**config.mk**
```make
export PLATFORM = ihp-sg13g2
export DESIGN_NAME = tanh_share_sched
export DESIGN_NICKNAME = d
export VERILOG_FILES = /design/src/rtl/tanh_share_sched.sv
export SDC_FILE = /design/constraint.sdc
export NUM_CORES = 1
export LEC_CHECK = 0
export BUFFER_PORTS_ARGS = -buffer_cell sg13g2_buf_4
export CAP_MARGIN = 30
export CELL_PAD_IN_SITES_DETAIL_PLACEMENT = 1
export CELL_PAD_IN_SITES_GLOBAL_PLACEMENT = 2
export CORE_MARGIN = 25
export CORE_UTILIZATION = 32
export DETAILED_ROUTE_END_ITERATION = 8
export PLACE_DENSITY_LB_ADDON = 0.3
export SKIP_CTS_REPAIR_TIMING = 1
export SLEW_MARGIN = 10
export SYNTH_ARGS = -nofsm -noshare
export SYNTH_HDL_FRONTEND = slang
export SYNTH_SLANG_ARGS = --single-unit
```
**constraint.sdc**
```tcl
create_clock -name clk -period 1.75 [get_ports clk]
set_input_delay 0.35 -clock clk [delete_from_list [all_inputs] [get_ports clk]]
set_output_delay 0.35 -clock clk [all_outputs]
set_load 0.01 [all_outputs]
```
**src/rtl/tanh_share_sched.sv**
```systemverilog
// ---------------------------------------------------------------------------
// tanh_share_sched
// Round-robin scheduler that shares one tanh activation unit between N
// neuron requesters. The z value of the winning requester is registered onto
// fn_z. A tag pipeline, matched to the unit latency, records which requester
// owns each in-flight value, so every returned activation is delivered on a
// common result bus together with its requester id.
//
// Parameters
//   N    number of requesters (2..16)
//   W    data width of z and a (signed, passed through unmodified)
//   LAT  latency of the shared unit in cycles, fn_z -> fn_a (0 = combinational)
//   IDW  requester id width
//
// Ports
//   clk        clock, rising edge
//   rst        synchronous active-high reset
//   req_valid  [N]    per-requester request valid
//   req_z      [N*W]  packed z values, requester i in [i*W +: W]
//   req_ready  [N]    one-hot grant (combinational, 0 while rst)
//   fn_z       [W]    registered z driven to the shared unit
//   fn_a       [W]    activation returned by the shared unit
//   res_valid  1      one-cycle pulse per delivered result
//   res_id     [IDW]  requester that owns res_a
//   res_a      [W]    registered activation
//   inflight   [CW]   issued requests whose result has not been delivered
// ---------------------------------------------------------------------------
module tanh_share_sched #(
    parameter int N   = 4,
    parameter int W   = 8,
    parameter int LAT = 0,
    parameter int IDW = $clog2(N),
    localparam int CW = $clog2(LAT + 3)
) (
    input  logic             clk,
    input  logic             rst,
    input  logic [N-1:0]     req_valid,
    input  logic [N*W-1:0]   req_z,
    output logic [N-1:0]     req_ready,
    output logic [W-1:0]     fn_z,
    input  logic [W-1:0]     fn_a,
    output logic             res_valid,
    output logic [IDW-1:0]   res_id,
    output logic [W-1:0]     res_a,
    output logic [CW-1:0]    inflight
);

    logic [IDW-1:0] ptr;
    logic [IDW-1:0] grant_id;
    logic           found;
    logic           issue;
    int             idx;

    // Tag stage j holds the owner of the value issued j edges ago; the last
    // stage lines up with the edge at which fn_a belongs to that value.
    logic [LAT:0]   tag_valid;
    logic [IDW-1:0] tag_id [0:LAT];

    // Rotating priority search starting at ptr. Depends only on req_valid,
    // never on req_z.
    always_comb begin
        found    = 1'b0;
        grant_id = '0;
        idx      = 0;
        for (int k = 0; k < N; k++) begin
            idx = int'(ptr) + k;
            if (idx >= N) begin
                idx = idx - N;
            end
            if (!found && req_valid[idx]) begin
                found    = 1'b1;
                grant_id = IDW'(idx);
            end
        end
    end

    assign issue = found && !rst;

    always_comb begin
        req_ready = '0;
        if (issue) begin
            req_ready[grant_id] = 1'b1;
        end
    end

    always_ff @(posedge clk) begin
        if (rst) begin
            ptr       <= '0;
            fn_z      <= '0;
            tag_valid <= '0;
            for (int j = 0; j <= LAT; j++) begin
                tag_id[j] <= '0;
            end
            res_valid <= 1'b0;
            res_id    <= '0;
            res_a     <= '0;
        end else begin
            if (issue) begin
                fn_z <= req_z[int'(grant_id)*W +: W];
                ptr  <= (grant_id == IDW'(N - 1)) ? '0 : grant_id + 1'b1;
            end
            tag_valid[0] <= issue;
            tag_id[0]    <= grant_id;
            for (int j = 1; j <= LAT; j++) begin
                tag_valid[j] <= tag_valid[j-1];
                tag_id[j]    <= tag_id[j-1];
            end
            res_valid <= tag_valid[LAT];
            if (tag_valid[LAT]) begin
                res_a  <= fn_a;
                res_id <= tag_id[LAT];
            end
        end
    end

    // Every valid tag stage is one issued request not yet delivered.
    always_comb begin
        inflight = '0;
        for (int j = 0; j <= LAT; j++) begin
            inflight = inflight + CW'(tag_valid[j]);
        end
    end

endmodule
```
**ihp-sg13g2_excerpts/config.mk**
```make
# Excerpt of ihp-sg13g2/config.mk
# The design's config.mk overrides what is set with ?=.
export DONT_USE_CELLS += \
sg13g2_lgcp_1 \
sg13g2_sighold \
sg13g2_slgcp_1 \
sg13g2_dfrbp_2
export IO_PLACER_V ?= Metal2
export IO_PLACER_H ?= Metal3
export CORE_MARGIN ?= 17.5
export PLACE_DENSITY ?= 0.65
export MIN_ROUTING_LAYER    ?= Metal2
export MAX_ROUTING_LAYER    ?= Metal5
```
**ihp-sg13g2_excerpts/tech.lef**
```lef
# Excerpt of ihp-sg13g2/lef/sg13g2_tech.lef
LAYER Metal2
  TYPE ROUTING ;
  DIRECTION VERTICAL ;
  PITCH 0.48 ;
  WIDTH 0.20 ;
END Metal2
LAYER Metal3
  TYPE ROUTING ;
  DIRECTION HORIZONTAL ;
  PITCH 0.42 ;
  WIDTH 0.20 ;
END Metal3
LAYER Metal4
  TYPE ROUTING ;
  DIRECTION VERTICAL ;
  PITCH 0.48 ;
  WIDTH 0.20 ;
END Metal4
LAYER Metal5
  TYPE ROUTING ;
  DIRECTION HORIZONTAL ;
  PITCH 0.42 ;
  WIDTH 0.20 ;
END Metal5
# Excerpt of ihp-sg13g2/lef/sg13g2_stdcell.lef
SITE CoreSite
  CLASS CORE ;
  SIZE 0.48 BY 3.78 ;
END CoreSite
```
**ihp-sg13g2_excerpts/setRC.tcl**
```tcl
# Excerpt of ihp-sg13g2/setRC.tcl
# kohm/um and pF/um, for estimates until the routed wires are extracted.
set_layer_rc -layer Metal2 -resistance 2.53519E-03 -capacitance 1.69121E-04
set_layer_rc -layer Metal3 -resistance 1.54329E-03 -capacitance 1.82832E-04
set_layer_rc -layer Metal4 -resistance 6.31424E-04 -capacitance 1.66454E-04
set_layer_rc -layer Metal5 -resistance 6.84051E-04 -capacitance 8.57431E-05
set_wire_rc -signal -resistance 2.07259E-03 -capacitance 1.73072E-04
set_wire_rc -clock -resistance 2.48603E-03 -capacitance 1.44812E-04
```
**ihp-sg13g2_excerpts/cells.lib**
```liberty
/* Parts of the Liberty data used for synthesis and timing (excerpt, values as in the source).
   Cells: for some kinds of gate, the type with the most total area after synthesis of the first
   run. It also covers part of the worst setup path after layout of the first run. Some of that
   path's arcs have their delay table, in full. Where several tables fit an arc's edges, the slowest
   sets its delay; tables that set no delay on this path are left out. Everything else is left out.
   */
/* ihp-sg13g2/lib/sg13g2_stdcell_typ_1p20V_25C.lib */
library (sg13g2_stdcell_typ_1p20V_25C) {
  delay_model : table_lookup;
  capacitive_load_unit (1,pf);
  leakage_power_unit : "1pW";
  time_unit : "1ns";
  voltage_unit : "1V";
  nom_temperature : 25;
  nom_voltage : 1.2;
  operating_conditions (sg13g2_stdcell_typ_1p20V_25C) {
    process : 1;
    temperature : 25;
    voltage : 1.2;
  }
  lu_table_template (TIMING_DELAY_7x7ds1) {
    variable_1 : input_net_transition;
    variable_2 : total_output_net_capacitance;
  }
  cell (sg13g2_a21oi_1) {
    area : 9.072;
    cell_leakage_power : 114.477;
    pin (Y) {
      direction : "output";
      function : "!((A1*A2)+B1)";
    }
    pin (A1) {
      direction : "input";
      capacitance : 0.00301392;
    }
    pin (A2) {
      direction : "input";
      capacitance : 0.00304949;
    }
    pin (B1) {
      direction : "input";
      capacitance : 0.00287829;
    }
  }
  cell (sg13g2_a22oi_1) {
    area : 10.8486;
    pin (Y) {
      direction : "output";
      function : "!((A1*A2)+(B1*B2))";
      timing () {
        related_pin : "A2";
        timing_sense : negative_unate;
        timing_type : combinational;
        when : "(A1 * B1)";
        cell_fall (TIMING_DELAY_7x7ds1) {
          index_1 ("0.0186, 0.0966, 0.174, 0.3294, 0.6408, 1.263, 2.5074");
          index_2 ("0.001, 0.0234, 0.039, 0.0648, 0.108, 0.18, 0.3");
          values ( \
            "0.0483823, 0.143352, 0.207556, 0.313234, 0.489833, 0.783476, 1.27286", \
            "0.0785711, 0.180684, 0.24529, 0.35105, 0.527692, 0.821877, 1.31111", \
            "0.0991092, 0.213344, 0.280313, 0.387183, 0.563914, 0.857796, 1.34772", \
            "0.128457, 0.267354, 0.341973, 0.455268, 0.635353, 0.929886, 1.41931", \
            "0.169431, 0.35269, 0.443231, 0.572798, 0.768603, 1.07312, 1.56514", \
            "0.22376, 0.479604, 0.596449, 0.759849, 0.99071, 1.33081, 1.84813", \
            "0.296955, 0.653392, 0.818748, 1.03711, 1.3335, 1.7479, 2.33821" \
          );
        }
      }
    }
    pin (A1) {
      direction : "input";
      capacitance : 0.00310361;
    }
    pin (A2) {
      direction : "input";
      capacitance : 0.00309569;
    }
    pin (B1) {
      direction : "input";
      capacitance : 0.00303787;
    }
    pin (B2) {
      direction : "input";
      capacitance : 0.00301539;
    }
  }
  cell (sg13g2_dfrbpq_1) {
    area : 48.9888;
    cell_leakage_power : 510.516;
    pin (Q) {
      direction : "output";
      function : "IQ";
    }
    pin (CLK) {
      direction : "input";
      capacitance : 0.00276968;
    }
    pin (D) {
      direction : "input";
      capacitance : 0.00141962;
    }
    pin (RESET_B) {
      direction : "input";
      capacitance : 0.00508666;
    }
    ff (IQ,IQN) {
      clear : "RESET_B'";
      clocked_on : "CLK";
      next_state : "D";
    }
  }
  cell (sg13g2_mux2_1) {
    area : 18.144;
    cell_leakage_power : 246.339;
    pin (X) {
      direction : "output";
      function : "(!S*A0)+(S*A1)";
    }
    pin (A0) {
      direction : "input";
      capacitance : 0.00278055;
    }
    pin (A1) {
      direction : "input";
      capacitance : 0.00288461;
    }
    pin (S) {
      direction : "input";
      capacitance : 0.00505031;
    }
  }
  cell (sg13g2_nand2_1) {
    area : 7.2576;
    cell_leakage_power : 81.2456;
    pin (Y) {
      direction : "output";
      function : "!(A*B)";
    }
    pin (A) {
      direction : "input";
      capacitance : 0.00288593;
    }
    pin (B) {
      direction : "input";
      capacitance : 0.00297812;
    }
  }
  cell (sg13g2_nor2b_1) {
    area : 9.072;
    pin (Y) {
      direction : "output";
      function : "!(A+!B_N)";
      timing () {
        related_pin : "B_N";
        timing_sense : positive_unate;
        timing_type : combinational;
        cell_rise (TIMING_DELAY_7x7ds1) {
          index_1 ("0.0186, 0.0966, 0.174, 0.3294, 0.6408, 1.263, 2.5074");
          index_2 ("0.001, 0.0234, 0.039, 0.0648, 0.108, 0.18, 0.3");
          values ( \
            "0.0718906, 0.203199, 0.292994, 0.441362, 0.689935, 1.10338, 1.79305", \
            "0.105429, 0.236985, 0.327056, 0.475574, 0.724119, 1.13847, 1.82787", \
            "0.126989, 0.258726, 0.348764, 0.49739, 0.746092, 1.15988, 1.85035", \
            "0.15766, 0.290193, 0.380441, 0.529099, 0.777586, 1.19165, 1.88131", \
            "0.199678, 0.335331, 0.425212, 0.574097, 0.822785, 1.23694, 1.92687", \
            "0.257633, 0.399417, 0.489182, 0.638048, 0.887326, 1.3009, 1.99071", \
            "0.33249, 0.488753, 0.578974, 0.728364, 0.977157, 1.39116, 2.08124" \
          );
        }
      }
    }
    pin (A) {
      direction : "input";
      capacitance : 0.00292348;
    }
    pin (B_N) {
      direction : "input";
      capacitance : 0.00226593;
    }
  }
}
```
## The excerpt's cells in the synthesized netlist of the first run

Cells by type:

| cell type | count | total area (µm²) |
|---|---|---|
| dfrbpq_1 | 24 | 1175.7 |
| a21oi_1 | 35 | 317.5 |
| mux2_1 | 9 | 163.3 |
| nand2_1 | 21 | 152.4 |
| a22oi_1 | 9 | 97.6 |
| nor2b_1 | 4 | 36.3 |
| other types (20) | 71 | 765.7 |
| all cells | 173 | 2708.6 |

## Worst setup path after layout of the first run, arc by arc

Extracted parasitics: loads include the wires, and delays are computed at the effective capacitance, not at the whole load.

| start of the path | value |
|---|---|
| path kind | reg-to-output |
| clock arrival at the launching flip-flop | 0.1882 ns |

Arcs:

| cell type | timing arc | transitions | wire delay to the input (ns) | input transition (ns) | load (pF) | cell delay (ns) | output arrival (ns) |
|---|---|---|---|---|---|---|---|
| dfrbpq_1 | CLK -> Q | rise -> rise | 0.0000 | 0.0426 | 0.0333 | 0.2603 | 0.4485 |
| nor2b_1 | B_N -> Y | rise -> rise | 0.0009 | 0.1405 | 0.0046 | 0.1385 | 0.5879 |
| a22oi_1 | A2 -> Y | rise -> fall | 0.0000 | 0.0561 | 0.0150 | 0.1243 | 0.7122 |
| and2_1 | A -> X | fall -> fall | 0.0002 | 0.1090 | 0.0352 | 0.1770 | 0.8894 |
| nor3_1 | A -> Y | fall -> rise | 0.0006 | 0.1153 | 0.0077 | 0.1666 | 1.0567 |
| buf_4 | A -> X | rise -> rise | 0.0001 | 0.1466 | 0.0134 | 0.1420 | 1.1988 |

| at the end point | value |
|---|---|
| arrival | 1.1990 ns |
| required time | 1.4000 ns |
| setup slack | 0.2010 ns |

==> results of run 1 <==
-- cell families after synthesis --
logic type / after synthesis / share of synthesized area [%]
and+or+nand+nor: 60 / 19.36
AOI/OAI and AO/OA: 55 / 21.16
DFF: 24 / 43.41
buffers and inverters: 22 / 8.976
muxes: 9 / 6.029
other: 2 / 0.5359
xor gates and xnor gates: 1 / 0.5359
-- per-layer routing --
metal / vias up / GRT usage (%) / part of all wire [%]
Metal5: - / 0 / 0
Metal4: 0 / 0 / 0.11
Metal3: 6 / 8.218 / 43
Metal2: 632 / 13.27 / 57
Metal1: 796 / - / -
-- cell type report --
class,instances,share of cell area (%)
repair buffers,86,29.15
inverters,5,0.7522
flip-flops and latches,24,30.47
multi-input cells,125,33.05
clock buffers,5,1.881
tie cells,25,4.701
-- worst max-delay path, delay by kind of cell, from the launching register on --
kind / cells / cell delay (ns)
and+or+nand+nor: 3 / 0.49
DFF: 1 / 0.26
buffers and inverters: 1 / 0.14
AOI/OAI and AO/OA: 1 / 0.12
-- power by group through the flow --
stage | registers, mW | clock network, mW | logic, mW
global placement | 0.848 | 0 | 0.354
finish | 0.840 | 0.224 | 0.355
floorplan | 0.848 | 0 | 0.199
global route | 0.845 | 0.249 | 0.395
detailed placement | 0.849 | 0 | 0.356
CTS | 0.840 | 0.226 | 0.359
-- synth_stat cells (all sizes together) --
master  instances
inv             5
nor4            1
a21oi          35
or2             1
a221oi         10
mux2            9
a21o            1
tielo           1
nor2b           5
nor3            4
nand2b         11
buf            17
nand2          21
tiehi           1
nand3           2
dfrbpq         24
nor2            2
a22oi           9
and2           12
xnor2           1
and3            1
-- path summary, 6_finish.rpt --
path | startpoint | depth (start not counted) | slack [ns] | end
hold reg to reg | tag_id[0][1] | 2 | 0.29 | res_id[1]
setup reg to reg | ptr[1] | 6 | 0.33 | fn_z[5]
hold / removal | tag_id[0][1] | 2 | 0.29 | res_id[1]
setup / recovery | ptr[1] | 5 | 0.20 | req_ready[1]
-- registers in the layout, indices dropped and copies added, names as in the netlist --
signal	flops
fn_z	8
res_a	8
ptr	2
res_id	2
tag_id	2
res_valid	1
tag_valid	1
-- stage by stage --
step                      hold WS (ns)  setup slack, ns  power [mW]
after floorplan                 0.2684           0.3952       1.047
after global placement          0.2730           0.2109       1.202
after detailed placement        0.2845           0.1705       1.206
after CTS                       0.2979           0.2013       1.425
after global routing            0.3067          0.09242       1.489
final                           0.2944           0.2010       1.418
==> flow_summary.html, run 1 <==
<table>
<tr><th>Metric</th><th>Value</th></tr>
<tr><th colspan="2">Worst setup path</th></tr>
<tr><td>Largest incremental delay on the critical path</td><td>~0.26 ns</td></tr>
<tr><td>Crit path required time</td><td>1.40 ns</td></tr>
<tr><td>CP startpoint kind</td><td>register</td></tr>
<tr><td>Kind of end point of the critical path</td><td>output pin</td></tr>
<tr><td>Slowest stage cell on the critical path</td><td>dfrbpq_1</td></tr>
<tr><td>Worst path cell trace</td><td>nor2b_1 -&gt; a22oi_1 -&gt; and2_1 -&gt; nor3_1 -&gt; buf_4</td></tr>
<tr><td>Setup Crit Path Kind</td><td>reg -&gt; out</td></tr>
<tr><td>CP max FO</td><td>7</td></tr>
<tr><td>Critical Path AT</td><td>1.20 ns</td></tr>
<tr><th colspan="2">Synthesis</th></tr>
<tr><td>Share of the synthesized area in the top cell type</td><td>around 43%</td></tr>
<tr><td>Largest cells by area after synthesis</td><td>dfrbpq_1, a21oi_1, mux2_1</td></tr>
<tr><td>Yosys warning count</td><td>1</td></tr>
<tr><td>Synthesis-stage register bit count</td><td>24</td></tr>
<tr><td>Cell taking the most area after synthesis</td><td>dfrbpq_1</td></tr>
<tr><td>Mean post-synth cell area</td><td>between 15 and 20 um^2</td></tr>
<tr><td>Number of distinct standard cells referenced by the synthesized netlist</td><td>26</td></tr>
<tr><td>Seq/Total Area, Yosys</td><td>43.41%</td></tr>
<tr><td>Cell area after technology mapping</td><td>2709 um^2</td></tr>
<tr><td>Count of mapped cells out of synthesis</td><td>between 150 and 200</td></tr>
<tr><th colspan="2">Clocking</th></tr>
<tr><td>Clock sink count</td><td>24</td></tr>
<tr><td>Clock transition at the register clock pins on the worst setup and hold paths after CTS</td><td>0.04 ns</td></tr>
<tr><td>H-tree depth</td><td>2</td></tr>
<tr><td>Clock latency on the worst-skew pair</td><td>roughly 0.19 ns</td></tr>
<tr><td>Clock tree from TritonCTS</td><td>built</td></tr>
<tr><td>Root buffer cell</td><td>buf_4</td></tr>
<tr><td>CTS buffer count</td><td>5</td></tr>
<tr><td>Max Buffers Root-to-Sink</td><td>2</td></tr>
<tr><th colspan="2">Finish</th></tr>
<tr><td>Post-route cell area</td><td>3859 um^2</td></tr>
<tr><td>Synth-to-Final Area Change</td><td>42.46%</td></tr>
<tr><td>Most common library cell in the layout ignoring fill and taps</td><td>buf_4</td></tr>
<tr><td>Inserted Diodes</td><td>0</td></tr>
<tr><td>Proportion of layout cells with a drive suffix above 1</td><td>28.89%</td></tr>
<tr><td>Sequential Area</td><td>1176 um^2</td></tr>
<tr><td>Number of cells in the finished layout apart from fillers</td><td>270</td></tr>
<tr><td>Number of fillers in the final layout</td><td>575</td></tr>
<tr><td>Multi-input gate area</td><td>1276 um^2</td></tr>
<tr><td>Most frequent cells in the layout</td><td>buf_4, a21oi_1, dfrbpq_1, tiehi, nand2_1</td></tr>
<tr><td>Utilization of the core after routing</td><td>roughly half</td></tr>
<tr><td>Layout Nets</td><td>318</td></tr>
<tr><th colspan="2">Power</th></tr>
<tr><td>Portion of total power attributed to the clock network</td><td>15.8%</td></tr>
<tr><td>Register share of total power</td><td>59.2%</td></tr>
<tr><td>Leakage power summed over all cells</td><td>254.0 nW</td></tr>
<tr><td>Power Density</td><td>roughly 370 nW/um^2</td></tr>
<tr><td>Net Sw Frac</td><td>21.91%</td></tr>
<tr><td>Combinational Power Share</td><td>around a quarter</td></tr>
<tr><td>Switch Pwr</td><td>310.8 uW</td></tr>
<tr><td>Peak supply drop</td><td>4.390 mV</td></tr>
<tr><td>Internal power</td><td>1.107 mW</td></tr>
<tr><th colspan="2">Global routing</th></tr>
<tr><td>Wire length of the first global-routing pass</td><td>about 11,000 um</td></tr>
<tr><td>Maximum number of pins on one net before global-route repair</td><td>9</td></tr>
<tr><td>Remaining global-route overflow</td><td>0</td></tr>
<tr><td>Number of antenna violations at the first check in global routing</td><td>0</td></tr>
<tr><td>Via count of the first global-routing pass</td><td>1,678</td></tr>
<tr><td>GRT Total Usage</td><td>5.228%</td></tr>
<tr><th colspan="2">Run status</th></tr>
<tr><td>Result of the run</td><td>finished clean</td></tr>
<tr><th colspan="2">Die</th></tr>
<tr><td>Number of I/O pins</td><td>71</td></tr>
<tr><td>Number of tap cells added at floorplan</td><td>0</td></tr>
<tr><td>Floorplan die area</td><td>20,170 um^2</td></tr>
<tr><td>Initial standard-cell utilization of the core</td><td>around a third</td></tr>
<tr><td>Std cell rows</td><td>23</td></tr>
<tr><td>Die W</td><td>142.0 um</td></tr>
<tr><td>Vertical die dimension</td><td>roughly 140 um</td></tr>
<tr><td>Core area</td><td>7929 um^2</td></tr>
<tr><th colspan="2">Detailed routing</th></tr>
<tr><td>Aggregate routed wire length</td><td>7343 um</td></tr>
<tr><td>Drc violations</td><td>0</td></tr>
<tr><td>First-pass iteration count of the detailed router</td><td>4</td></tr>
<tr><td>Drt initial violations</td><td>72</td></tr>
<tr><td>Antenna Nets Post-Route</td><td>0</td></tr>
<tr><td>Routed length per placed instance</td><td>27.20 um</td></tr>
<tr><td>Routed via count</td><td>1,434</td></tr>
<tr><td>DR WL Metal4</td><td>8 um</td></tr>
<tr><td>Average vias per placed instance</td><td>around 5.3</td></tr>
<tr><td>Wire length on Metal2</td><td>between 4000 and 5000 um</td></tr>
<tr><td>Metal3 Routed Length</td><td>3163 um</td></tr>
<tr><th colspan="2">Placed design</th></tr>
<tr><td>Post-detailed-placement half-perimeter wirelength</td><td>6236 um</td></tr>
<tr><td>Cell area after placement</td><td>3787 um^2</td></tr>
<tr><td>Number of port buffers</td><td>69</td></tr>
<tr><td>Global placement routability congestion</td><td>0.5377</td></tr>
<tr><td>Placed cells</td><td>265</td></tr>
<tr><th colspan="2">Timing</th></tr>
<tr><td>Unrepaired setup endpoints after global routing</td><td>false</td></tr>
<tr><td>Final number of max-transition violations</td><td>0</td></tr>
<tr><td>Slew headroom</td><td>91.04%</td></tr>
<tr><td>Worst Max-Slew Pin Slew</td><td>~0.22 ns</td></tr>
<tr><td>Final Hold Fails</td><td>0</td></tr>
<tr><td>Min cycle time layout</td><td>between 1.5 and 2 ns</td></tr>
<tr><td>Post-Route Skew</td><td>0.005260 ns</td></tr>
<tr><td>Max-fanout violation count</td><td>0</td></tr>
<tr><td>Sum Neg Setup Slack</td><td>0 ns</td></tr>
<tr><td>Fin crit share</td><td>88.52%</td></tr>
<tr><td>Setup violators final</td><td>0</td></tr>
<tr><td>Peak clock frequency supported by timing</td><td>0.6456 GHz</td></tr>
<tr><th colspan="2">Job</th></tr>
<tr><td>Max-Cap Viols</td><td>0</td></tr>
<tr><th colspan="2">Hold path</th></tr>
<tr><td>Classification of the worst-slack hold path</td><td>reg -&gt; reg</td></tr>
</table>
No activity file was read; power rests on OpenSTA's default activity.
==> run 2, diff against run 1 <==
--- a/config.mk
+++ b/config.mk
@@ -5,14 +5,16 @@
 export SDC_FILE = /design/constraint.sdc
 export NUM_CORES = 1
 export LEC_CHECK = 0
+export ABC_AREA = 1
 export BUFFER_PORTS_ARGS = -buffer_cell sg13g2_buf_4
 export CAP_MARGIN = 30
 export CELL_PAD_IN_SITES_DETAIL_PLACEMENT = 1
 export CELL_PAD_IN_SITES_GLOBAL_PLACEMENT = 2
 export CORE_MARGIN = 25
-export CORE_UTILIZATION = 32
+export CORE_UTILIZATION = 31
 export DETAILED_ROUTE_END_ITERATION = 8
 export PLACE_DENSITY_LB_ADDON = 0.3
+export RECOVER_POWER = 100
 export SKIP_CTS_REPAIR_TIMING = 1
 export SLEW_MARGIN = 10
 export SYNTH_ARGS = -nofsm -noshare
==> run 2 against run 1 <==
The flow now finishes with violations (negative setup slack). Area after synthesis increased by 12%. Hold slack got worse by 0.010 ns. First-iteration DRC count increased by 19%. Non-clock buffer count increased by 18. Sequential cell count unchanged. Register-to-register slack got worse by 0.19 ns. Synthesized cell count increased by 41%. Critical path type unchanged. Largest power group is now combinational cells. Highest routed layer unchanged.
==> flow_summary.html, run 2 <==
<table>
<tr><th>Metric</th><th>Value</th></tr>
<tr><th colspan="2">Run status</th></tr>
<tr><td>Result of the run</td><td>finished with violations</td></tr>
<tr><td>Violations in the final reports</td><td>negative setup slack</td></tr>
<tr><th colspan="2">Die</th></tr>
<tr><td>Core area</td><td>9299 um^2 (+17%)</td></tr>
<tr><td>Vertical die dimension</td><td>149.1 um (+5.0%)</td></tr>
<tr><td>Number of tap cells added at floorplan</td><td>0 (unchanged)</td></tr>
<tr><td>Number of I/O pins</td><td>71 (unchanged)</td></tr>
<tr><td>Die W</td><td>149.1 um (+5.0%)</td></tr>
<tr><td>Std cell rows</td><td>25 (+8.7%)</td></tr>
<tr><td>Initial standard-cell utilization of the core</td><td>32.72% (-1.4 points)</td></tr>
<tr><td>Floorplan die area</td><td>22,220 um^2 (+10%)</td></tr>
<tr><th colspan="2">Placed design</th></tr>
<tr><td>Cell area after placement</td><td>4215 um^2 (+11%)</td></tr>
<tr><td>Placed cells</td><td>346 (+31%)</td></tr>
<tr><td>Number of port buffers</td><td>69 (unchanged)</td></tr>
<tr><td>Post-detailed-placement half-perimeter wirelength</td><td>6821 um (+9.4%)</td></tr>
<tr><td>Global placement routability congestion</td><td>0.5404 (+0.50%)</td></tr>
<tr><td>Setup slack at placement</td><td>0.01958 ns (-0.1509 ns)</td></tr>
<tr><th colspan="2">Synthesis</th></tr>
<tr><td>Synthesis-stage register bit count</td><td>24 (unchanged)</td></tr>
<tr><td>Count of mapped cells out of synthesis</td><td>244 (+41%)</td></tr>
<tr><td>Seq/Total Area, Yosys</td><td>38.64% (-4.8 points)</td></tr>
<tr><td>Cell taking the most area after synthesis</td><td>dfrbpq_1</td></tr>
<tr><td>Number of distinct standard cells referenced by the synthesized netlist</td><td>25 (-3.8%)</td></tr>
<tr><td>Predominant post-synthesis flop cell</td><td>dfrbpq_1</td></tr>
<tr><td>Share of the synthesized area in the top cell type</td><td>38.64% (-4.8 points)</td></tr>
<tr><td>Most numerous cell in the Yosys netlist</td><td>nand2_1</td></tr>
<tr><td>Yosys warning count</td><td>1 (unchanged)</td></tr>
<tr><td>Largest cells by area after synthesis</td><td>dfrbpq_1, nand2_1, inv_1</td></tr>
<tr><td>Mean post-synth cell area</td><td>12.47 um^2 (-20%)</td></tr>
<tr><td>Cell area after technology mapping</td><td>3043 um^2 (+12%)</td></tr>
<tr><td>Most numerous cell types in the synthesized netlist</td><td>nand2_1, inv_1, dfrbpq_1</td></tr>
<tr><th colspan="2">Timing</th></tr>
<tr><td>Fin worst setup slack</td><td>-0.004024 ns (-0.2050 ns)</td></tr>
<tr><td>Fin crit share</td><td>100.2% (+12 points)</td></tr>
<tr><td>Worst Max-Slew Pin Slew</td><td>0.1752 ns (-0.04948 ns)</td></tr>
<tr><td>Min cycle time layout</td><td>1.754 ns (+0.2050 ns)</td></tr>
<tr><td>Final number of max-transition violations</td><td>0 (unchanged)</td></tr>
<tr><td>Slew headroom</td><td>93.01% (+2.0 points)</td></tr>
<tr><td>Max-fanout violation count</td><td>0 (unchanged)</td></tr>
<tr><td>Sum Neg Setup Slack</td><td>-0.004024 ns (-0.004024 ns)</td></tr>
<tr><td>Setup violators final</td><td>1 (+1)</td></tr>
<tr><td>Unrepaired setup endpoints after global routing</td><td>true</td></tr>
<tr><td>Post-Route Skew</td><td>0.003626 ns (-0.001635 ns)</td></tr>
<tr><td>Final Hold Fails</td><td>0 (unchanged)</td></tr>
<tr><td>Peak clock frequency supported by timing</td><td>0.5701 GHz (-12%)</td></tr>
<tr><th colspan="2">Finish</th></tr>
<tr><td>Post-route cell area</td><td>4360 um^2 (+13%)</td></tr>
<tr><td>Most frequent cells in the layout</td><td>nand2_1, buf_4, buf_1, inv_1, tiehi</td></tr>
<tr><td>Utilization of the core after routing</td><td>46.89% (-1.8 points)</td></tr>
<tr><td>Most common library cell in the layout ignoring fill and taps</td><td>nand2_1</td></tr>
<tr><td>Inserted Diodes</td><td>0 (unchanged)</td></tr>
<tr><td>Layout Nets</td><td>413 (+30%)</td></tr>
<tr><td>Number of cells in the finished layout apart from fillers</td><td>365 (+35%)</td></tr>
<tr><td>Synth-to-Final Area Change</td><td>43.29%</td></tr>
<tr><td>Largest registers</td><td>fn_z (8), res_a (8)</td></tr>
<tr><td>Proportion of layout cells with a drive suffix above 1</td><td>27.95% (-0.94 points)</td></tr>
<tr><th colspan="2">Worst setup path</th></tr>
<tr><td>Critical Path AT</td><td>1.40 ns (+0.20 ns)</td></tr>
<tr><td>CP max FO</td><td>7 (unchanged)</td></tr>
<tr><td>Slowest stage cell on the critical path</td><td>dfrbpq_2</td></tr>
<tr><td>Crit path required time</td><td>1.40 ns (about the same)</td></tr>
<tr><td>Worst path cell trace</td><td>buf_8 -&gt; xor2_1 -&gt; nor2_2 -&gt; nor2_2 -&gt; nand2_2 -&gt; nand3_1 -&gt; nand2_2 -&gt; buf_4 -&gt; nor3_2 -&gt; buf_4</td></tr>
<tr><td>Register-to-Register Path Depth</td><td>15 (+9)</td></tr>
<tr><td>Kind of end point of the critical path</td><td>output pin</td></tr>
<tr><td>Worst path bufs/invs</td><td>3 (+2)</td></tr>
<tr><td>Worst reg2reg path endpoint</td><td>fn_z[1]</td></tr>
<tr><td>Top Family by Delay on Critical Path</td><td>simple AND/OR/NAND/NOR gates</td></tr>
<tr><td>Launch point of the worst reg-to-reg path</td><td>ptr[0]</td></tr>
<tr><td>Largest incremental delay on the critical path</td><td>0.25 ns (about the same)</td></tr>
<tr><td>Setup Crit Path Kind</td><td>reg -&gt; out</td></tr>
<tr><td>Worst reg2reg setup slack</td><td>0.14 ns (-0.19 ns)</td></tr>
<tr><td>CP startpoint kind</td><td>register</td></tr>
<tr><th colspan="2">Power</th></tr>
<tr><td>Power Density</td><td>637.0 nW/um^2 (+73%)</td></tr>
<tr><td>Peak supply drop</td><td>5.941 mV (+35%)</td></tr>
<tr><td>Leakage power summed over all cells</td><td>297.6 nW (+17%)</td></tr>
<tr><th colspan="2">Global routing</th></tr>
<tr><td>GRT Total Usage</td><td>4.974% (-0.25 points)</td></tr>
<tr><td>Maximum number of pins on one net before global-route repair</td><td>9 (unchanged)</td></tr>
<tr><td>Number of antenna violations at the first check in global routing</td><td>0 (unchanged)</td></tr>
<tr><td>Via count of the first global-routing pass</td><td>1,915 (+14%)</td></tr>
<tr><td>Remaining global-route overflow</td><td>0 (unchanged)</td></tr>
<tr><td>Wire length of the first global-routing pass</td><td>12,230 um (+6.4%)</td></tr>
<tr><th colspan="2">Hold path</th></tr>
<tr><td>Hold Crit Start</td><td>tag_id[0][1]</td></tr>
<tr><td>Hold path cells</td><td>2 (unchanged)</td></tr>
<tr><td>Hold endpoint</td><td>res_id[1]</td></tr>
<tr><td>Classification of the worst-slack hold path</td><td>reg -&gt; reg</td></tr>
<tr><th colspan="2">Detailed routing</th></tr>
<tr><td>Aggregate routed wire length</td><td>8001 um (+9.0%)</td></tr>
<tr><td>Drc violations</td><td>0 (unchanged)</td></tr>
<tr><td>Routed length per placed instance</td><td>21.92 um (-19%)</td></tr>
<tr><td>Average vias per placed instance</td><td>4.611 (-13%)</td></tr>
<tr><td>Routed via count</td><td>1,683 (+17%)</td></tr>
<tr><td>Antenna Nets Post-Route</td><td>0 (unchanged)</td></tr>
<tr><td>Drt initial violations</td><td>86 (+19%)</td></tr>
<tr><td>First-pass iteration count of the detailed router</td><td>4 (unchanged)</td></tr>
<tr><th colspan="2">Clocking</th></tr>
<tr><td>Root buffer cell</td><td>buf_4</td></tr>
<tr><td>Clock tree from TritonCTS</td><td>built</td></tr>
<tr><td>Max Buffers Root-to-Sink</td><td>2 (unchanged)</td></tr>
<tr><td>Clock transition at the register clock pins on the worst setup and hold paths after CTS</td><td>0.04 ns (about the same)</td></tr>
<tr><td>Clock latency on the worst-skew pair</td><td>0.19 ns (about the same)</td></tr>
<tr><td>CTS buffer count</td><td>5 (unchanged)</td></tr>
<tr><td>H-tree depth</td><td>2 (unchanged)</td></tr>
<tr><td>Clock sink count</td><td>24 (unchanged)</td></tr>
<tr><th colspan="2">Job</th></tr>
<tr><td>Max-Cap Viols</td><td>0 (unchanged)</td></tr>
</table>
run 2: final cells by class:
type	count	area, um^2
fill	708	4939
multi-input combinational	172	1537
timing repair buffer	104	1192
sequential	24	1179
inverter	35	197.8
tie	25	181.4
clock buffer	5	72.58
run 2: metal layers:
layer	up-vias	GRT usage [%]	wire, um
Metal1	979	-	-
Metal2	698	12.15	4509
Metal3	6	8.178	3468
Metal4	0	0	24
Metal5	-	0	0
run 2: kinds of logic after synthesis:
family                 Yosys count  share of synthesized area [%]
XOR/XNOR                         2                         0.9541
AO/OA/AOI/OAI                   25                          7.633
other                            2                         0.4770
AND/OR/NAND/NOR                145                          40.37
flip-flops                      24                          38.64
buffers and inverters           46                          11.93
run 2: where the power goes:
group	switching [mW]	internal, mW
clock	0.110	0.105
combinational	0.900	0.671
sequential	0.0553	0.936
run 2: tightest hold or removal path: stages (launching register included):
cell,delay (ns)
dfrbpq_1,0.17
inv_1,0.03
a21oi_1,0.06
run 2: per-stage QoR:
step / hold slack (ns) / total power [mW]
2_1_floorplan: 0.2609 / 1.970
3_3_place_gp: 0.2695 / 2.438
3_5_place_dp: 0.2705 / 2.456
4_1_cts: 0.2848 / 2.679
5_1_grt: 0.2983 / 3.041
6_report: 0.2845 / 2.777
run 2: worst max path at each step:
| stage | from | to | slack, ns | depth (start not counted) |
|---|---|---|---|---|
| final | ptr[0] | req_ready[1] | -0.004 | 10 |
| after global routing | ptr[0] | req_ready[1] | -0.12 | 10 |
| after CTS | ptr[0] | req_ready[3] | -0.13 | 10 |
| after detailed placement | req_valid[3] | fn_z[6] | 0.02 | 16 |
| after global placement | req_valid[3] | fn_z[6] | 0.07 | 16 |
| after floorplan | req_valid[3] | req_ready[0] | 0.27 | 11 |
==> run 3, diff against run 2 <==
--- a/config.mk
+++ b/config.mk
@@ -13,6 +13,7 @@
 export CORE_MARGIN = 25
 export CORE_UTILIZATION = 31
 export DETAILED_ROUTE_END_ITERATION = 8
+export GPL_TIMING_DRIVEN = 0
 export PLACE_DENSITY_LB_ADDON = 0.3
 export RECOVER_POWER = 100
 export SKIP_CTS_REPAIR_TIMING = 1
==> run 3 against run 2 <==
Sequential cell count is the same. Non-clock buffer count grew 5. Clock skew grew 0.00065 ns. Combinational power grew 30%. Wire length grew 7.2%. First-iteration DRC count grew 12%. Sequential share of layout area shrank 1.6 points. Critical path type unchanged. The run still ends with negative setup slack unresolved. Design area grew 6.0%.
==> flow_summary.html, run 3 (same netlist as run 2, synthesis figures left out) <==
<table>
<tr><th>Metric</th><th>Value</th></tr>
<tr><th colspan="2">Placed design</th></tr>
<tr><td>Global placement routability congestion</td><td>0.5192 (-3.9%)</td></tr>
<tr><td>Post-detailed-placement half-perimeter wirelength</td><td>7198 um (+5.5%)</td></tr>
<tr><td>Cell area after placement</td><td>4284 um^2 (+1.6%)</td></tr>
<tr><td>Number of port buffers</td><td>69 (unchanged)</td></tr>
<tr><td>Placed cells</td><td>346 (unchanged)</td></tr>
<tr><th colspan="2">Global routing</th></tr>
<tr><td>Number of antenna violations at the first check in global routing</td><td>0 (unchanged)</td></tr>
<tr><td>GRT Total Usage</td><td>5.343% (+0.37 points)</td></tr>
<tr><td>Remaining global-route overflow</td><td>0 (unchanged)</td></tr>
<tr><td>Wire length of the first global-routing pass</td><td>12,840 um (+4.9%)</td></tr>
<tr><td>Via count of the first global-routing pass</td><td>1,900 (-0.78%)</td></tr>
<tr><td>Maximum number of pins on one net before global-route repair</td><td>9 (unchanged)</td></tr>
<tr><th colspan="2">Detailed routing</th></tr>
<tr><td>Aggregate routed wire length</td><td>8578 um (+7.2%)</td></tr>
<tr><td>Average vias per placed instance</td><td>4.732 (+2.6%)</td></tr>
<tr><td>Routed length per placed instance</td><td>23.18 um (+5.8%)</td></tr>
<tr><td>Routed via count</td><td>1,751 (+4.0%)</td></tr>
<tr><td>Drc violations</td><td>0 (unchanged)</td></tr>
<tr><td>First-pass iteration count of the detailed router</td><td>4 (unchanged)</td></tr>
<tr><td>Drt initial violations</td><td>96 (+12%)</td></tr>
<tr><td>Antenna Nets Post-Route</td><td>0 (unchanged)</td></tr>
<tr><th colspan="2">Power</th></tr>
<tr><td>Internal power</td><td>2.070 mW (+21%)</td></tr>
<tr><td>Register share of total power</td><td>30.5% (-5.2 points)</td></tr>
<tr><td>Leakage power summed over all cells</td><td>287.1 nW (-3.5%)</td></tr>
<tr><td>Peak supply drop</td><td>8.538 mV (+44%)</td></tr>
<tr><td>Portion of total power attributed to the clock network</td><td>6.7% (-1.1 points)</td></tr>
<tr><td>Net Sw Frac</td><td>36.24% (-2.1 points)</td></tr>
<tr><td>Power Density</td><td>702.2 nW/um^2 (+10%)</td></tr>
<tr><td>Combinational Power Share</td><td>62.9% (+6.3 points)</td></tr>
<tr><td>Switch Pwr</td><td>1.176 mW (+10%)</td></tr>
<tr><th colspan="2">Finish</th></tr>
<tr><td>Post-route cell area</td><td>4623 um^2 (+6.0%)</td></tr>
<tr><td>Synth-to-Final Area Change</td><td>51.94%</td></tr>
<tr><td>Proportion of layout cells with a drive suffix above 1</td><td>30.54% (+2.6 points)</td></tr>
<tr><td>Most common library cell in the layout ignoring fill and taps</td><td>buf_4</td></tr>
<tr><td>Layout Nets</td><td>418 (+1.2%)</td></tr>
<tr><td>Most frequent cells in the layout</td><td>buf_4, nand2_1, buf_1, inv_1, tiehi</td></tr>
<tr><td>Largest registers</td><td>fn_z (8), res_a (8)</td></tr>
<tr><td>Number of cells in the finished layout apart from fillers</td><td>370 (+1.4%)</td></tr>
<tr><td>Utilization of the core after routing</td><td>49.72% (+2.8 points)</td></tr>
<tr><td>Inserted Diodes</td><td>0 (unchanged)</td></tr>
<tr><th colspan="2">Clocking</th></tr>
<tr><td>Root buffer cell</td><td>buf_4</td></tr>
<tr><td>CTS buffer count</td><td>5 (unchanged)</td></tr>
<tr><td>Clock latency on the worst-skew pair</td><td>0.19 ns (about the same)</td></tr>
<tr><td>Max Buffers Root-to-Sink</td><td>2 (unchanged)</td></tr>
<tr><td>Clock sink count</td><td>24 (unchanged)</td></tr>
<tr><td>Clock tree from TritonCTS</td><td>built</td></tr>
<tr><td>Clock transition at the register clock pins on the worst setup and hold paths after CTS</td><td>0.04 ns (about the same)</td></tr>
<tr><td>H-tree depth</td><td>2 (unchanged)</td></tr>
<tr><th colspan="2">Die</th></tr>
<tr><td>Number of I/O pins</td><td>71 (unchanged)</td></tr>
<tr><td>Core area</td><td>9299 um^2 (unchanged)</td></tr>
<tr><td>Vertical die dimension</td><td>149.1 um (unchanged)</td></tr>
<tr><td>Std cell rows</td><td>25 (unchanged)</td></tr>
<tr><td>Initial standard-cell utilization of the core</td><td>32.72% (unchanged)</td></tr>
<tr><td>Number of tap cells added at floorplan</td><td>0 (unchanged)</td></tr>
<tr><td>Die W</td><td>149.1 um (unchanged)</td></tr>
<tr><td>Floorplan die area</td><td>22,220 um^2 (unchanged)</td></tr>
<tr><th colspan="2">Timing</th></tr>
<tr><td>Slew headroom</td><td>86.63% (-6.4 points)</td></tr>
<tr><td>Min cycle time layout</td><td>1.909 ns (+0.1546 ns)</td></tr>
<tr><td>Max-fanout violation count</td><td>0 (unchanged)</td></tr>
<tr><td>Peak clock frequency supported by timing</td><td>0.5239 GHz (-8.1%)</td></tr>
<tr><td>Fin crit share</td><td>109.1% (+8.8 points)</td></tr>
<tr><td>Fin worst setup slack</td><td>-0.1586 ns (-0.1546 ns)</td></tr>
<tr><td>Final number of max-transition violations</td><td>0 (unchanged)</td></tr>
<tr><td>Unrepaired setup endpoints after global routing</td><td>true</td></tr>
<tr><td>Setup violators final</td><td>4 (+3)</td></tr>
<tr><td>Post-Route Skew</td><td>0.004276 ns (+0.0006500 ns)</td></tr>
<tr><td>Final Hold Fails</td><td>0 (unchanged)</td></tr>
<tr><td>Worst Max-Slew Pin Slew</td><td>0.3351 ns (+0.1599 ns)</td></tr>
<tr><th colspan="2">Job</th></tr>
<tr><td>Max-Cap Viols</td><td>0 (unchanged)</td></tr>
<tr><th colspan="2">Worst setup path</th></tr>
<tr><td>Crit path required time</td><td>1.40 ns (about the same)</td></tr>
<tr><td>Critical Path AT</td><td>1.56 ns (+0.16 ns)</td></tr>
<tr><td>Largest incremental delay on the critical path</td><td>0.24 ns (about the same)</td></tr>
<tr><td>Setup Crit Path Kind</td><td>reg -&gt; out</td></tr>
<tr><td>CP max FO</td><td>4 (-3)</td></tr>
<tr><td>Most used cell along the critical path</td><td>nand2_2</td></tr>
<tr><td>Kind of end point of the critical path</td><td>output pin</td></tr>
<tr><td>Slowest stage cell on the critical path</td><td>dfrbpq_2</td></tr>
<tr><td>Worst path cell trace</td><td>buf_8 -&gt; buf_1 -&gt; xnor2_1 -&gt; buf_2 -&gt; nand2_2 -&gt; nand2_2 -&gt; nand2_2 -&gt; nand3_1 -&gt; nand2_2 -&gt; buf_8 -&gt; buf_16 -&gt; nor3_2 -&gt; buf_4</td></tr>
<tr><td>CP startpoint kind</td><td>register</td></tr>
<tr><th colspan="2">Run status</th></tr>
<tr><td>Violations in the final reports</td><td>negative setup slack</td></tr>
<tr><td>Result of the run</td><td>finished with violations</td></tr>
<tr><th colspan="2">Hold path</th></tr>
<tr><td>Classification of the worst-slack hold path</td><td>reg -&gt; reg</td></tr>
</table>
## run 3: layout make-up
class                   count  area [um^2]
plain buffers              11        185.1
clock buffers               5        72.58
fillers                   693         4676
inverters                  35        196.0
multi-input cells         172         1540
flip-flops and latches     24         1178
tie cells                  25        181.4
repair buffers             98         1270
## run 3: power groups by stage
stage	Combinational, mW	Clock (mW)	Sequential, mW
5_1_grt	2.27	0.253	0.999
6_report	2.04	0.216	0.989
2_1_floorplan	0.961	0	1.01
3_5_place_dp	1.57	0	1.01
4_1_cts	1.57	0.227	0.997
3_3_place_gp	1.49	0	1.00
## run 3: per-stage QoR
stage / worst slack (ns) / setup TNS, ns / hold WS, ns / total power [mW]
6_report: -0.1586 / -0.5779 / 0.2801 / 3.247
5_1_grt: -0.2806 / -1.372 / 0.2880 / 3.522
2_1_floorplan: 0.2708 / 0 / 0.2609 / 1.970
3_3_place_gp: -0.06336 / -0.09270 / 0.2690 / 2.492
4_1_cts: -0.7073 / -4.668 / 0.2821 / 2.799
3_5_place_dp: -0.4820 / -3.592 / 0.2681 / 2.576
## run 3: routing by layer
| layer | vias to the layer above | global-route usage [%] | routed length (um) |
|---|---|---|---|
| Metal5 | - | 0 | 0 |
| Metal4 | 0 | 0 | 83 |
| Metal3 | 13 | 8.531 | 3786 |
| Metal2 | 746 | 13.38 | 4708 |
| Metal1 | 992 | - | - |
## run 3: critical path, delay by kind of cell (launching register included)
kind          cells  cell delay (ns)
buf+inv           6             0.59
xor+xnor          1             0.13
flops             1             0.24
simple gates      6             0.41
## run 3: worst paths after layout
check | startpoint | slack [ns] | cells past startpoint | to
worst max-delay path | ptr[0] | -0.16 | 13 | req_ready[1]
worst min-delay path | tag_id[0][0] | 0.28 | 2 | res_id[0]
worst max register to register | ptr[0] | 0.07 | 17 | fn_z[1]
worst min register to register | tag_id[0][0] | 0.28 | 2 | res_id[0]
